<file path="config.mk">
export PLATFORM = ihp-sg13g2
export DESIGN_NAME = axis_to_data_inf
export DESIGN_NICKNAME = d
export VERILOG_FILES = /design/src/rtl/axis_to_data_inf.sv
export SDC_FILE = /design/constraint.sdc
export NUM_CORES = 1
export LEC_CHECK = 0
export CORE_ASPECT_RATIO = 1.1
export CORE_MARGIN = 24
export CORE_UTILIZATION = 30
export DETAILED_ROUTE_END_ITERATION = 10
export DONT_BUFFER_PORTS = 1
export GPL_ROUTABILITY_DRIVEN = 0
export PLACE_DENSITY = 0.53
export SLEW_MARGIN = 20
export SYNTH_ARGS = -nofsm -noshare
export SYNTH_HDL_FRONTEND = slang
export SYNTH_SLANG_ARGS = --single-unit
</file>
<file path="constraint.sdc">
create_clock -name aclk -period 3.2 [get_ports aclk]
set_input_delay 0.32 -clock aclk [delete_from_list [all_inputs] [get_ports aclk]]
set_output_delay 0.32 -clock aclk [all_outputs]
set_load 0.02 [all_outputs]
</file>
<file path="src/rtl/axis_to_data_inf.sv">
// AXI-stream to data_inf converter: a two-entry skid buffer feeding a registered
// data_inf output, with an optional length-marker beat appended after each frame.
module axis_to_data_inf #(
    parameter int unsigned DSIZE     = 32,
    parameter int unsigned LSIZE     = 24,
    parameter bit          TAIL_MARK = 1'b1
) (
    input  logic             aclk,
    input  logic             aresetn,
    input  logic [DSIZE-1:0] axis_tdata,
    input  logic             axis_tvalid,
    output logic             axis_tready,
    input  logic             axis_tlast,
    output logic [DSIZE-1:0] data,
    output logic             valid,
    input  logic             ready,
    output logic             last_flag,
    output logic             mark_curr_data,
    output logic [LSIZE-1:0] frame_len,
    output logic             overflow
);

    localparam logic [0:0] ST_STREAM = 1'b0;
    localparam logic [0:0] ST_MARK   = 1'b1;

    logic [0:0]       state_q, state_d;
    logic [DSIZE-1:0] out_data_q, out_data_d;
    logic             out_valid_q, out_valid_d;
    logic             out_last_q, out_last_d;
    logic             out_mark_q, out_mark_d;
    logic             out_tlast_q, out_tlast_d;
    logic [DSIZE-1:0] skid_data_q, skid_data_d;
    logic             skid_last_q, skid_last_d;
    logic             skid_valid_q, skid_valid_d;
    logic             tready_q, tready_d;
    logic [LSIZE-1:0] cnt_q, cnt_d;
    logic [LSIZE-1:0] frame_len_q, frame_len_d;
    logic             overflow_q, overflow_d;

    logic             out_hs_s, in_hs_s, pay_hs_s, end_hs_s, cnt_full_s;
    logic [LSIZE-1:0] cnt_inc_s;
    logic             src_valid_s, src_last_s;
    logic [DSIZE-1:0] src_data_s;
    logic             load_mark_s, load_src_s;

    function automatic logic [DSIZE-1:0] zext_len(input logic [LSIZE-1:0] v);
        logic [DSIZE-1:0] r;
        r          = {DSIZE{1'b0}};
        r[LSIZE-1:0] = v;
        return r;
    endfunction

    assign out_hs_s   = out_valid_q & ready;
    assign in_hs_s    = axis_tvalid & tready_q;
    assign pay_hs_s   = out_hs_s & ~out_mark_q;
    assign end_hs_s   = pay_hs_s & out_tlast_q;
    assign cnt_full_s = &cnt_q;
    // The count saturates so an oversized frame reports all-ones rather than wrapping.
    assign cnt_inc_s  = cnt_full_s ? cnt_q : cnt_q + {{(LSIZE-1){1'b0}}, 1'b1};

    // A buffered skid beat always precedes the live input beat.
    assign src_valid_s = skid_valid_q | in_hs_s;
    assign src_data_s  = skid_valid_q ? skid_data_q : axis_tdata;
    assign src_last_s  = skid_valid_q ? skid_last_q : axis_tlast;

    // Frame state machine: decides whether the output register takes a marker or a beat.
    always_comb begin
        state_d     = state_q;
        load_mark_s = 1'b0;
        load_src_s  = 1'b0;
        case (state_q)
            ST_STREAM: begin
                if (end_hs_s && TAIL_MARK) begin
                    load_mark_s = 1'b1;
                    state_d     = ST_MARK;
                end else if (!out_valid_q || out_hs_s) begin
                    load_src_s = 1'b1;
                end else begin
                    load_src_s = 1'b0;
                end
            end
            ST_MARK: begin
                if (out_hs_s) begin
                    load_src_s = 1'b1;
                    state_d    = ST_STREAM;
                end else begin
                    state_d = ST_MARK;
                end
            end
            default: begin
                state_d = ST_STREAM;
            end
        endcase
    end

    // Output and skid register next-state.
    always_comb begin
        out_data_d   = out_data_q;
        out_valid_d  = out_valid_q;
        out_last_d   = out_last_q;
        out_mark_d   = out_mark_q;
        out_tlast_d  = out_tlast_q;
        skid_data_d  = skid_data_q;
        skid_last_d  = skid_last_q;
        skid_valid_d = skid_valid_q;
        if (load_mark_s) begin
            out_data_d  = zext_len(cnt_inc_s);
            out_valid_d = 1'b1;
            out_last_d  = 1'b1;
            out_mark_d  = 1'b1;
            out_tlast_d = 1'b0;
        end else if (load_src_s) begin
            out_valid_d = src_valid_s;
            out_data_d  = src_data_s;
            out_tlast_d = src_last_s;
            out_last_d  = TAIL_MARK ? 1'b0 : src_last_s;
            out_mark_d  = 1'b0;
        end else begin
            out_valid_d = out_valid_q;
        end
        // An input handshake implies the skid is empty, so loading never overwrites a beat.
        if (load_src_s) begin
            skid_valid_d = 1'b0;
        end else if (in_hs_s) begin
            skid_valid_d = 1'b1;
            skid_data_d  = axis_tdata;
            skid_last_d  = axis_tlast;
        end else begin
            skid_valid_d = skid_valid_q;
        end
        tready_d = ~skid_valid_d;
    end

    // Beat counter, completed-frame length and sticky overflow.
    always_comb begin
        cnt_d       = cnt_q;
        frame_len_d = frame_len_q;
        overflow_d  = overflow_q;
        if (pay_hs_s) begin
            if (out_tlast_q) begin
                cnt_d       = {LSIZE{1'b0}};
                frame_len_d = cnt_inc_s;
            end else begin
                cnt_d = cnt_inc_s;
            end
            if (cnt_full_s) begin
                overflow_d = 1'b1;
            end else begin
                overflow_d = overflow_q;
            end
        end else begin
            cnt_d = cnt_q;
        end
    end

    // State registers.
    always_ff @(posedge aclk or negedge aresetn) begin
        if (!aresetn) begin
            state_q      <= ST_STREAM;
            out_data_q   <= {DSIZE{1'b0}};
            out_valid_q  <= 1'b0;
            out_last_q   <= 1'b0;
            out_mark_q   <= 1'b0;
            out_tlast_q  <= 1'b0;
            skid_data_q  <= {DSIZE{1'b0}};
            skid_last_q  <= 1'b0;
            skid_valid_q <= 1'b0;
            tready_q     <= 1'b0;
            cnt_q        <= {LSIZE{1'b0}};
            frame_len_q  <= {LSIZE{1'b0}};
            overflow_q   <= 1'b0;
        end else begin
            state_q      <= state_d;
            out_data_q   <= out_data_d;
            out_valid_q  <= out_valid_d;
            out_last_q   <= out_last_d;
            out_mark_q   <= out_mark_d;
            out_tlast_q  <= out_tlast_d;
            skid_data_q  <= skid_data_d;
            skid_last_q  <= skid_last_d;
            skid_valid_q <= skid_valid_d;
            tready_q     <= tready_d;
            cnt_q        <= cnt_d;
            frame_len_q  <= frame_len_d;
            overflow_q   <= overflow_d;
        end
    end

    assign axis_tready    = tready_q;
    assign data           = out_data_q;
    assign valid          = out_valid_q;
    assign last_flag      = out_last_q;
    assign mark_curr_data = out_mark_q;
    assign frame_len      = frame_len_q;
    assign overflow       = overflow_q;

endmodule

</file>
==> out/metrics.cfg, run 1 <==
[outcome]
status = complete, but fails checks
violations = fanout limit

[pwr]
p_total_mw = 6.282
netSwitchingPower_mw = 1.535
p_int_mw = 4.745
p_comb_share_pct = 15.8
p_leak_nw = 1493
p_clk_share_pct = 33.0
vdd_ir_drop_max_mv = 4.054
seqPwrFrac_pct = 51.2
p_per_area_nw_per_um2 = 516.0
switching_share_pct = 24.44

[routing]
ant_nets = 0
num_vias = 4550
viasPerCell = 7.199
firstDrtPassIters = 4
finalWirelength_mm = 22.70
wl_metal3_mm = 10.01
wl_metal4_um = 567
wl_per_cell_um = 35.91
drc = 0
dr.first_iter.drc_count = 260
metal2_length_mm = 12.12

[place]
hpwl_mm = 16.94
io_buffers = 0
place_area_um2 = 10630
place_ws_ns = 0.9269

[logic_synthesis]
ys.flop_type = dfrbpq_1
yosysSeqAreaShare_pct = 54.48
syn_inst = 586
synthesis.area_um2 = 10790
ys_types = 33
synth-seq-cells = 120
syn_nets = 623
ys_warn_count = 1
avgSynthCellArea_um2 = 18.42

[clocking]
clk_latency_ns = 0.37
cts.sinks = 120
root_buffer = buf_8
cts_buffer_depth = 3
cts_tree = built
cts_setup_buffers = 0
hold_buffers = 0
htree_levels = 5
path_clk_slew_ns = 0.02
ctsResizeCount = 0
cts_buffers = 49

[setup_path]
startpoint_type = flop
worst_setup_path_end_kind = flop
required_ns = 3.44
arrival_ns = 2.46
r2r_setup_slack_ns = 0.99
critical_path_class = reg -> reg
crit_fanout = 8

[cells_and_area]
nFillCells = 2179
multi_input_area_um2 = 4349
final_area_um2 = 12170
layout-drive-gt1-share_pct = 9.968
fin_nets = 663
layout_common_cells = dfrbpq_1, mux2_1, o21ai_1, nand2_1, a21oi_1
final_common_cell = dfrbpq_1
final-seq-area_um2 = 5879
n_antenna_cell = 0
syn_to_final_growth_pct = 12.81

[die]
fp.dieW_um = 228.8
nWellTaps = 0
io_pins = 98
num_rows = 51
coreArea_um2 = 34790
die_h_um = 246.9
die_area_um2 = 56510
initial_core_util_pct = 31.02

[sta]
fin_crit_sh_pct = 69.15
fmax_mhz = 451.9
hold_viol_final = 0
relSlewSlack_pct = 78.58
fin_ws_ns = 0.9871
worstMarginPinSlew_ns = 0.5370
layout_min_cycle_time_ns = 2.213
drv_fanout = 1
finalSetupViolations = 0
rsz0062_at_grt = no
setup_tns_ns = 0
fin_skew_ns = 0.005562
slew_violations = 0

[min_path]
hold_path_class = in -> async

[global_routing]
grt_first_pass_wirelength_mm = 33.94
grt_pass1_vias = 4637
gr-usage-all-layers_pct = 5.318
grt_max_degree = 121
antenna_found_initial = 0
overflow = 0

[job]
drv_cap = 0

## worst paths after layout
check | from | endpoint | cells past startpoint
max reg2reg | mark_curr_data$_DFFE_PN0P_ | skid_data_q[11]$_DFFE_PN0P_ | 7
max | mark_curr_data$_DFFE_PN0P_ | skid_data_q[11]$_DFFE_PN0P_ | 7
min | aresetn | skid_data_q[5]$_DFFE_PN0P_ | 0
min in group aclk | axis_tdata[19] | skid_data_q[19]$_DFFE_PN0P_ | 1
max in group asynchronous | aresetn | frame_len[21]$_DFFE_PN0P_ | 0
min reg2reg | skid_data_q[22]$_DFFE_PN0P_ | skid_data_q[22]$_DFFE_PN0P_ | 1
## cell type report
class,count,share of cell area [%]
inverters,18,0.8197
repair buffers,41,2.459
multi-input cells,396,35.72
clock buffers,49,12.35
flip-flops and latches,120,48.29
clock inverters,8,0.3577
## through the flow
step | cells | util (%) | hold slack, ns
2_1_floorplan | 586 | - | 0.2832
5_1_grt | 632 | 34.99 | 0.04623
4_1_cts | 632 | 34.99 | 0.06093
3_3_place_gp | 575 | 30.54 | 0.3049
6_report | 632 | 34.99 | 0.06911
3_5_place_dp | 575 | 30.54 | 0.3111
## cell families after synthesis
| kind of cell | share of synthesized area (%) |
|---|---|
| AO/OA/AOI/OAI | 13.88 |
| flip-flops | 54.48 |
| XOR/XNOR | 1.076 |
| buffers and inverters | 5.229 |
| AND/OR/NAND/NOR | 15.25 |
| multiplexers | 10.09 |
## registers in the layout, summed over array words and instances (netlist names)
signal          flops
skid_data_q        32
skid_valid_q        1
frame_len          24
overflow            1
cnt_q              24
data               32
out_tlast_q         1
skid_last_q         1
state_q             1
valid               1
axis_tready         1
mark_curr_data      1
## cell usage after synthesis (all sizes together), types with 5 or more instances
cell type | instances | share of area (%)
or2 | 6 | 0.50
o21ai | 56 | 4.7
nor3 | 25 | 2.3
and2 | 7 | 0.59
nor2 | 34 | 2.5
a21o | 20 | 2.4
nand2 | 43 | 2.9
nor2b | 15 | 1.3
nor4 | 7 | 0.91
a22oi | 30 | 3.0
xnor2 | 5 | 0.67
dfrbpq | 120 | 54
mux2 | 60 | 10
buf | 52 | 4.3
a21oi | 42 | 3.5
nand4 | 11 | 1.1
nand3 | 13 | 1.1
inv | 18 | 0.92
and4 | 9 | 1.2
## routing by layer
metal	share of wire (%)	up-vias	track usage, %
Metal5	0	-	0
Metal4	2.5	0	0.1451
Metal3	44	103	8.239
Metal2	53	2178	13.40
Metal1	-	2269	-
## worst max-delay path: stages, from the launching register on
cell      delay [ns]
dfrbpq_1        0.29
nand3b_1        0.28
nor3_2          0.25
nor2_1          0.21
nor2_1          0.29
buf_1           0.29
buf_1           0.26
mux2_1          0.22
## power by group through the flow
stage | sequential (mW) | clock [mW] | combinational [mW]
after floorplan | 3.09 | 0 | 0.832
after global placement | 3.24 | 0 | 0.961
after CTS | 3.24 | 2.08 | 0.999
final | 3.22 | 2.07 | 0.993
after global routing | 3.28 | 2.17 | 1.11
after detailed placement | 3.24 | 0 | 0.996
(Power assumes the default switching activity.)
==> inputs of run 2 (changes only) <==
Settings changed: ABC_AREA set to 1.
Clock period 3.2 ns to 2.1 ns, I/O delays scaled along.
==> run 2 against run 1 <==
  * The flow finishes with violations (hold timing, fanout limit)
  * Power up 51%
  * Area after synthesis down 3.5%
  * Synthesized cell count up 16%
  * Clock-buffer cell count unchanged
  * Clock power up 53%
  * Core utilization up 1.7 points
  * Via count down 0.53%
  * Global-route usage up 0.16 points
  * Final cell count up 24%
  * Combinational power up 43%
  * Sequential share of layout area down 1.5 points
  * Sequential power up 52%
  * Largest cell class unchanged
==> out/metrics.cfg, run 2 <==
[outcome]
status = complete, but fails checks
violations = hold timing, fanout limit

[logic_synthesis]
synth_comb_area_leader = simple AND/OR/NAND/NOR gates
synth_simple_gate_area_share_pct = 19.69  ; +4.4 points
ys_warn_count = 1  ; unchanged
synth-seq-cells = 120  ; unchanged
yosys.area_share.xor_xnor_pct = 1.394  ; +0.32 points
yosys.area.top_type = dfrbpq_1
synthMuxAreaShare_pct = 0.1743  ; -9.9 points
synth_compound_area_share_pct = 13.78  ; -0.10 points
synth_top_area_share_pct = 56.46  ; +2.0 points
ys.flop_type = dfrbpq_1
ys_types = 23  ; -30%
yosysMostFrequentCell = nand2_1
syn_nets = 719  ; +15%
syn_inst = 682  ; +16%
yosysSeqAreaShare_pct = 56.46  ; +2.0 points
yosys-top-cells-count = nand2_1, o21ai_1, dfrbpq_1
synthesis.area_um2 = 10410  ; -3.5%
avgSynthCellArea_um2 = 15.27  ; -17%
yosys-top-cells-area = dfrbpq_1, nand2_1, o21ai_1, inv_1, nand2_2

[setup_path]
worst_setup_path_end_kind = flop
arrival_ns = 2.16  ; -0.30 ns
required_ns = 2.34  ; -1.10 ns
crit_fanout = 8  ; unchanged
critical_path_class = reg -> reg
startpoint_type = flop
r2r_setup_slack_ns = 0.18  ; -0.81 ns

[die]
die_area_um2 = 54920  ; -2.8%
io_pins = 98  ; unchanged
die_h_um = 243.4  ; -1.4%
coreArea_um2 = 34240  ; -1.6%
num_rows = 51  ; unchanged
initial_core_util_pct = 30.41  ; -0.60 points
fp.dieW_um = 225.6  ; -1.4%
nWellTaps = 0  ; unchanged

[sta]
relSlewSlack_pct = 81.25  ; +2.7 points
setup_tns_ns = 0  ; unchanged
drv_fanout = 1  ; unchanged
fmax_mhz = 520.9  ; +15%
slew_violations = 0  ; unchanged
layout_min_cycle_time_ns = 1.920  ; -0.2930 ns
hold_viol_final = 67  ; +67
fin_crit_sh_pct = 91.42  ; +22 points
finalSetupViolations = 0  ; unchanged
worstMarginPinSlew_ns = 0.4702  ; -0.06674 ns
fin_skew_ns = 0.009280  ; +0.003718 ns
fin_ws_ns = 0.1801  ; -0.8071 ns
whs_ns = -0.03158  ; -0.1007 ns
rsz0062_at_grt = no

[global_routing]
gr-usage-all-layers_pct = 5.475  ; +0.16 points
grt_max_degree = 121  ; unchanged
grt_first_pass_wirelength_mm = 33.16  ; -2.3%
grt_pass1_vias = 4743  ; +2.3%
overflow = 0  ; unchanged
antenna_found_initial = 0  ; unchanged

[clocking]
root_buffer = buf_8
cts_tree = built
cts_buffers = 49  ; unchanged
clk_latency_ns = 0.37  ; about the same
cts_buffer_depth = 3  ; unchanged
path_clk_slew_ns = 0.02  ; about the same
htree_levels = 5  ; unchanged
cts.sinks = 120  ; unchanged

[place]
hpwl_mm = 16.05  ; -5.3%
dp_cells = 693  ; +21%
io_buffers = 0  ; unchanged
place_ws_ns = 0.1469  ; -0.7800 ns
place_area_um2 = 10450  ; -1.6%

[pwr]
p_per_area_nw_per_um2 = 756.0  ; +47%
vdd_ir_drop_max_mv = 7.777  ; +92%
p_leak_nw = 1436  ; -3.8%

[cells_and_area]
layout_common_cells = nand2_1, o21ai_1, dfrbpq_1, inv_1, buf_1
stdcell_count = 785  ; +24%
final_common_cell = nand2_1
final_area_um2 = 12560  ; +3.2%
n_antenna_cell = 0  ; unchanged
layout-drive-gt1-share_pct = 11.08  ; +1.1 points
syn_to_final_growth_pct = 20.63
fin_nets = 816  ; +23%

[routing]
viasPerCell = 5.766  ; -20%
finalWirelength_mm = 22.11  ; -2.6%
num_vias = 4526  ; -0.53%
ant_nets = 0  ; unchanged
drc = 0  ; unchanged
firstDrtPassIters = 4  ; unchanged
dr.first_iter.drc_count = 184  ; -29%
wl_per_cell_um = 28.17  ; -22%

[job]
drv_cap = 0  ; unchanged

[min_path]
hold_path_class = in -> async

-- run 2: layout make-up --
cell class              count  area [um2]
inverters                  99       542.5
clock inverters             8       43.55
multi-input cells         423        3652
flip-flops and latches    120        5879
clock buffers              49        1504
fillers                  2176       21680
repair buffers             86       939.9
-- run 2: per-layer routing --
layer / wire (um) / part of all wire (%) / track usage, % / up-vias
Metal1: - / - / - / 2468
Metal2: 11370 / 51 / 13.06 / 1995
Metal3: 10160 / 46 / 9.062 / 63
Metal4: 580 / 2.6 / 0.2424 / 0
Metal5: 0 / 0 / 0 / -
-- run 2: path summary, 6_finish.rpt --
| kind | start | endpoint | cells after the start |
|---|---|---|---|
| max reg2reg | cnt_q[0]$_DFFE_PN0P_ | frame_len[5]$_DFFE_PN0P_ | 15 |
| min in group aclk | ready | state_q$_DFF_PN0_ | 3 |
| min | aresetn | frame_len[1]$_DFFE_PN0P_ | 0 |
| max in group asynchronous | aresetn | data[21]$_DFFE_PN0P_ | 0 |
| max | cnt_q[0]$_DFFE_PN0P_ | frame_len[5]$_DFFE_PN0P_ | 15 |
| min reg2reg | skid_data_q[8]$_DFFE_PN0P_ | skid_data_q[8]$_DFFE_PN0P_ | 2 |
-- run 2: cell families after synthesis --
kind of cell              Yosys count
DFF                               120
buffers and inverters             139
xor gates and xnor gates           10
AOI/OAI and AO/OA                 153
and+or+nand+nor                   259
muxes                               1
-- run 2: per-stage QoR --
step | util [%] | total power, mW
3_3_place_gp | 30.53 | 6.334
2_1_floorplan | - | 5.800
3_5_place_dp | 30.53 | 6.342
6_report | 36.69 | 9.497
5_1_grt | 36.69 | 9.977
4_1_cts | 36.62 | 9.580
-- run 2: critical path: stages (launching register included) --
cell and delay [ns]:
dfrbpq_1 0.23, nand2_2 0.08, nor3_2 0.10, nand4_1 0.10, buf_2 0.11, nor3_2 0.12
nand4_1 0.13, buf_2 0.11, nor3_2 0.10, nand2_2 0.10, nor2_2 0.08, nand2_2 0.16
buf_2 0.20, nand2_2 0.06, nand2_1 0.07, o21ai_1 0.05
-- run 2: power breakdown --
group / internal, mW / switching (mW)
sequential: 4.27 / 0.640
combinational: 0.524 / 0.892
clock: 2.26 / 0.903
total: 7.06 / 2.44
-- run 2: repair_timing --
action | in CTS | in global routing
gates resized for setup | 0 | 1
setup buffers | 0 | 2
endpoints found under the hold margin | 33 | 0
setup endpoints to repair | 0 | 11
hold buffers | 33 | 0
==> inputs of run 3 (changes only) <==
Settings changed: REMOVE_ABC_BUFFERS set to 1.
==> run 3 against run 2 <==
  * The run still ends with hold timing, fanout limit unresolved
  * Sequential share of layout area decreased by 0.14 points
  * Via count increased by 4.2%
  * Maximum frequency decreased by 0.45%
  * Core utilization increased by 0.11 points
  * Non-clock buffer count increased by 5
  * Die area unchanged
  * Critical path depth decreased by 1
  * Critical path type unchanged
  * Worst hold slack got worse by 0.010 ns
  * Clock power about the same
  * Setup slack got worse by 0.0086 ns
==> out/metrics.cfg, run 3 (same netlist as run 2, synthesis figures left out) <==
[place]
hpwl_mm = 16.30  ; +1.6%
place_area_um2 = 10490  ; +0.31%
place_ws_ns = 0.1305  ; -0.01640 ns
io_buffers = 0  ; unchanged
dp_cells = 697  ; +0.58%

[setup_path]
rr_endpoint = cnt_q[0]$_DFFE_PN0P_
startpoint_type = flop
rr_startpoint = cnt_q[0]$_DFFE_PN0P_
path_cells = nand2_2 -> nor3_2 -> nand4_1 -> buf_2 -> nor3_2 -> nand4_1 -> nor3_2 -> nand2_2 -> nor2_2 -> nand2_2 -> buf_2 -> nand2_1 -> nand2_1 -> o21ai_1
required_ns = 2.33  ; about the same
crit_fanout = 8  ; unchanged
critPathMaxStageDelay_ns = 0.23  ; about the same
crit_start = cnt_q[0]$_DFFE_PN0P_
cp_slowest_cell = dfrbpq_1
arrival_ns = 2.15  ; about the same
critical_path_class = reg -> reg
r2r_cells = 14  ; -1
worst_setup_path_end_kind = flop
r2r_setup_slack_ns = 0.17  ; about the same

[sta]
fmax_mhz = 518.5  ; -0.45%
finalSetupViolations = 0  ; unchanged
hold_viol_final = 120  ; +79%
fin_crit_sh_pct = 91.83  ; +0.41 points
layout_min_cycle_time_ns = 1.929  ; +0.008597 ns
relSlewSlack_pct = 86.81  ; +5.6 points
slew_violations = 0  ; unchanged
drv_fanout = 1  ; unchanged
whs_ns = -0.04198  ; -0.01040 ns
fin_ws_ns = 0.1715  ; -0.008597 ns
fin_skew_ns = 0.004067  ; -0.005213 ns
worstMarginPinSlew_ns = 0.3307  ; -0.1395 ns
rsz0062_at_grt = yes

[die]
coreArea_um2 = 34240  ; unchanged
die_h_um = 243.4  ; unchanged
num_rows = 51  ; unchanged
die_area_um2 = 54920  ; unchanged
io_pins = 98  ; unchanged
nWellTaps = 0  ; unchanged
fp.dieW_um = 225.6  ; unchanged
initial_core_util_pct = 30.41  ; unchanged

[outcome]
status = complete, but fails checks
violations = hold timing, fanout limit

[pwr]
vdd_ir_drop_max_mv = 8.920  ; +15%
p_leak_nw = 1436  ; about the same
p_per_area_nw_per_um2 = 757.2  ; +0.16%

[job]
drv_cap = 0  ; unchanged

[routing]
num_vias = 4718  ; +4.2%
wl_per_cell_um = 28.43  ; +0.94%
finalWirelength_mm = 22.46  ; +1.6%
dr.first_iter.drc_count = 194  ; +5.4%
firstDrtPassIters = 4  ; unchanged
viasPerCell = 5.972  ; +3.6%
ant_nets = 0  ; unchanged
drc = 0  ; unchanged

[clocking]
cts_tree = built
cts_buffer_depth = 3  ; unchanged
cts.sinks = 120  ; unchanged
path_clk_slew_ns = 0.02  ; about the same
htree_levels = 5  ; unchanged
cts_buffers = 49  ; unchanged
root_buffer = buf_8
clk_latency_ns = 0.37  ; about the same

[cells_and_area]
syn_to_final_growth_pct = 21.00
layout_common_cells = nand2_1, o21ai_1, dfrbpq_1, inv_1, buf_1
stdcell_count = 790  ; +0.64%
final-seq-area_um2 = 5879  ; unchanged
layout-drive-gt1-share_pct = 11.14  ; +0.056 points
fin_nets = 821  ; +0.61%
nFillCells = 2163  ; -0.60%
multi_input_area_um2 = 3652  ; unchanged
final_area_um2 = 12600  ; +0.30%
final_common_cell = nand2_1
n_antenna_cell = 0  ; unchanged

[global_routing]
overflow = 0  ; unchanged
antenna_found_initial = 0  ; unchanged
gr-usage-all-layers_pct = 5.467  ; -0.0088 points
grt_first_pass_wirelength_mm = 33.59  ; +1.3%
grt_max_degree = 121  ; unchanged
grt_pass1_vias = 4774  ; +0.65%

[min_path]
hold_path_class = in -> async

## run 3: changes by cell type in the layout (fill, tap and decap cells not counted)
cell	previous run	this run
buf_1	47	51
buf_2	5	6
## run 3: cell type report
class,count,share of cell area [%]
inverters,99,4.306
multi-input cells,423,28.99
flip-flops and latches,120,46.66
clock inverters,8,0.3456
clock buffers,49,11.94
repair buffers,91,7.762
## run 3: metrics by stage
| step | total power, mW | hold WS [ns] | util (%) | TNS [ns] |
|---|---|---|---|---|
| 6_report | 9.541 | -0.04198 | 36.80 | 0 |
| 5_1_grt | 10.03 | 0.02421 | 36.80 | -0.005073 |
| 4_1_cts | 9.645 | 0.007328 | 36.72 | 0 |
| 3_5_place_dp | 6.405 | 0.2810 | 30.63 | 0 |
| 3_3_place_gp | 6.393 | 0.2774 | 30.63 | 0 |
| 2_1_floorplan | 5.745 | 0.2680 | - | -149.81 |
## run 3: worst max path at each step
| stage | endpoint | slack, ns | depth (start not counted) |
|---|---|---|---|
| after floorplan | skid_data_q[0]$_DFFE_PN0P_ | -2.36 | 8 |
| final | cnt_q[0]$_DFFE_PN0P_ | 0.17 | 14 |
| after global placement | skid_data_q[2]$_DFFE_PN0P_ | 0.14 | 10 |
| after detailed placement | cnt_q[0]$_DFFE_PN0P_ | 0.13 | 13 |
| after CTS | cnt_q[0]$_DFFE_PN0P_ | 0.11 | 13 |
| after global routing | cnt_q[0]$_DFFE_PN0P_ | -0.005 | 14 |
## run 3: timing repair
action | 4_1_cts | 5_1_grt
hold endpoints to repair | 33 | 0
hold buffers | 33 | 0
setup buffers | 0 | 3
setup endpoints to repair | 0 | 28
gates resized for setup | 0 | 1
## run 3: critical path: cells and delay by family (launching register included)
| kind | cells | cell delay [ns] |
|---|---|---|
| compound gates | 1 | 0.05 |
| flops | 1 | 0.23 |
| buf+inv | 2 | 0.30 |
| simple gates | 11 | 1.22 |
## run 3: routing by layer
layer	vias up	track usage, %	wire [um]
Metal5	-	0	0
Metal3	50	8.683	10140
Metal2	2196	13.76	11910
Metal1	2472	-	-
Metal4	0	0	414
## run 3: report_power, final
group	internal, mW	total [mW]	switching (mW)
clock network	2.26	3.16	0.899
registers	4.27	4.93	0.661
logic	0.536	1.44	0.907
total	7.07	9.54	2.47
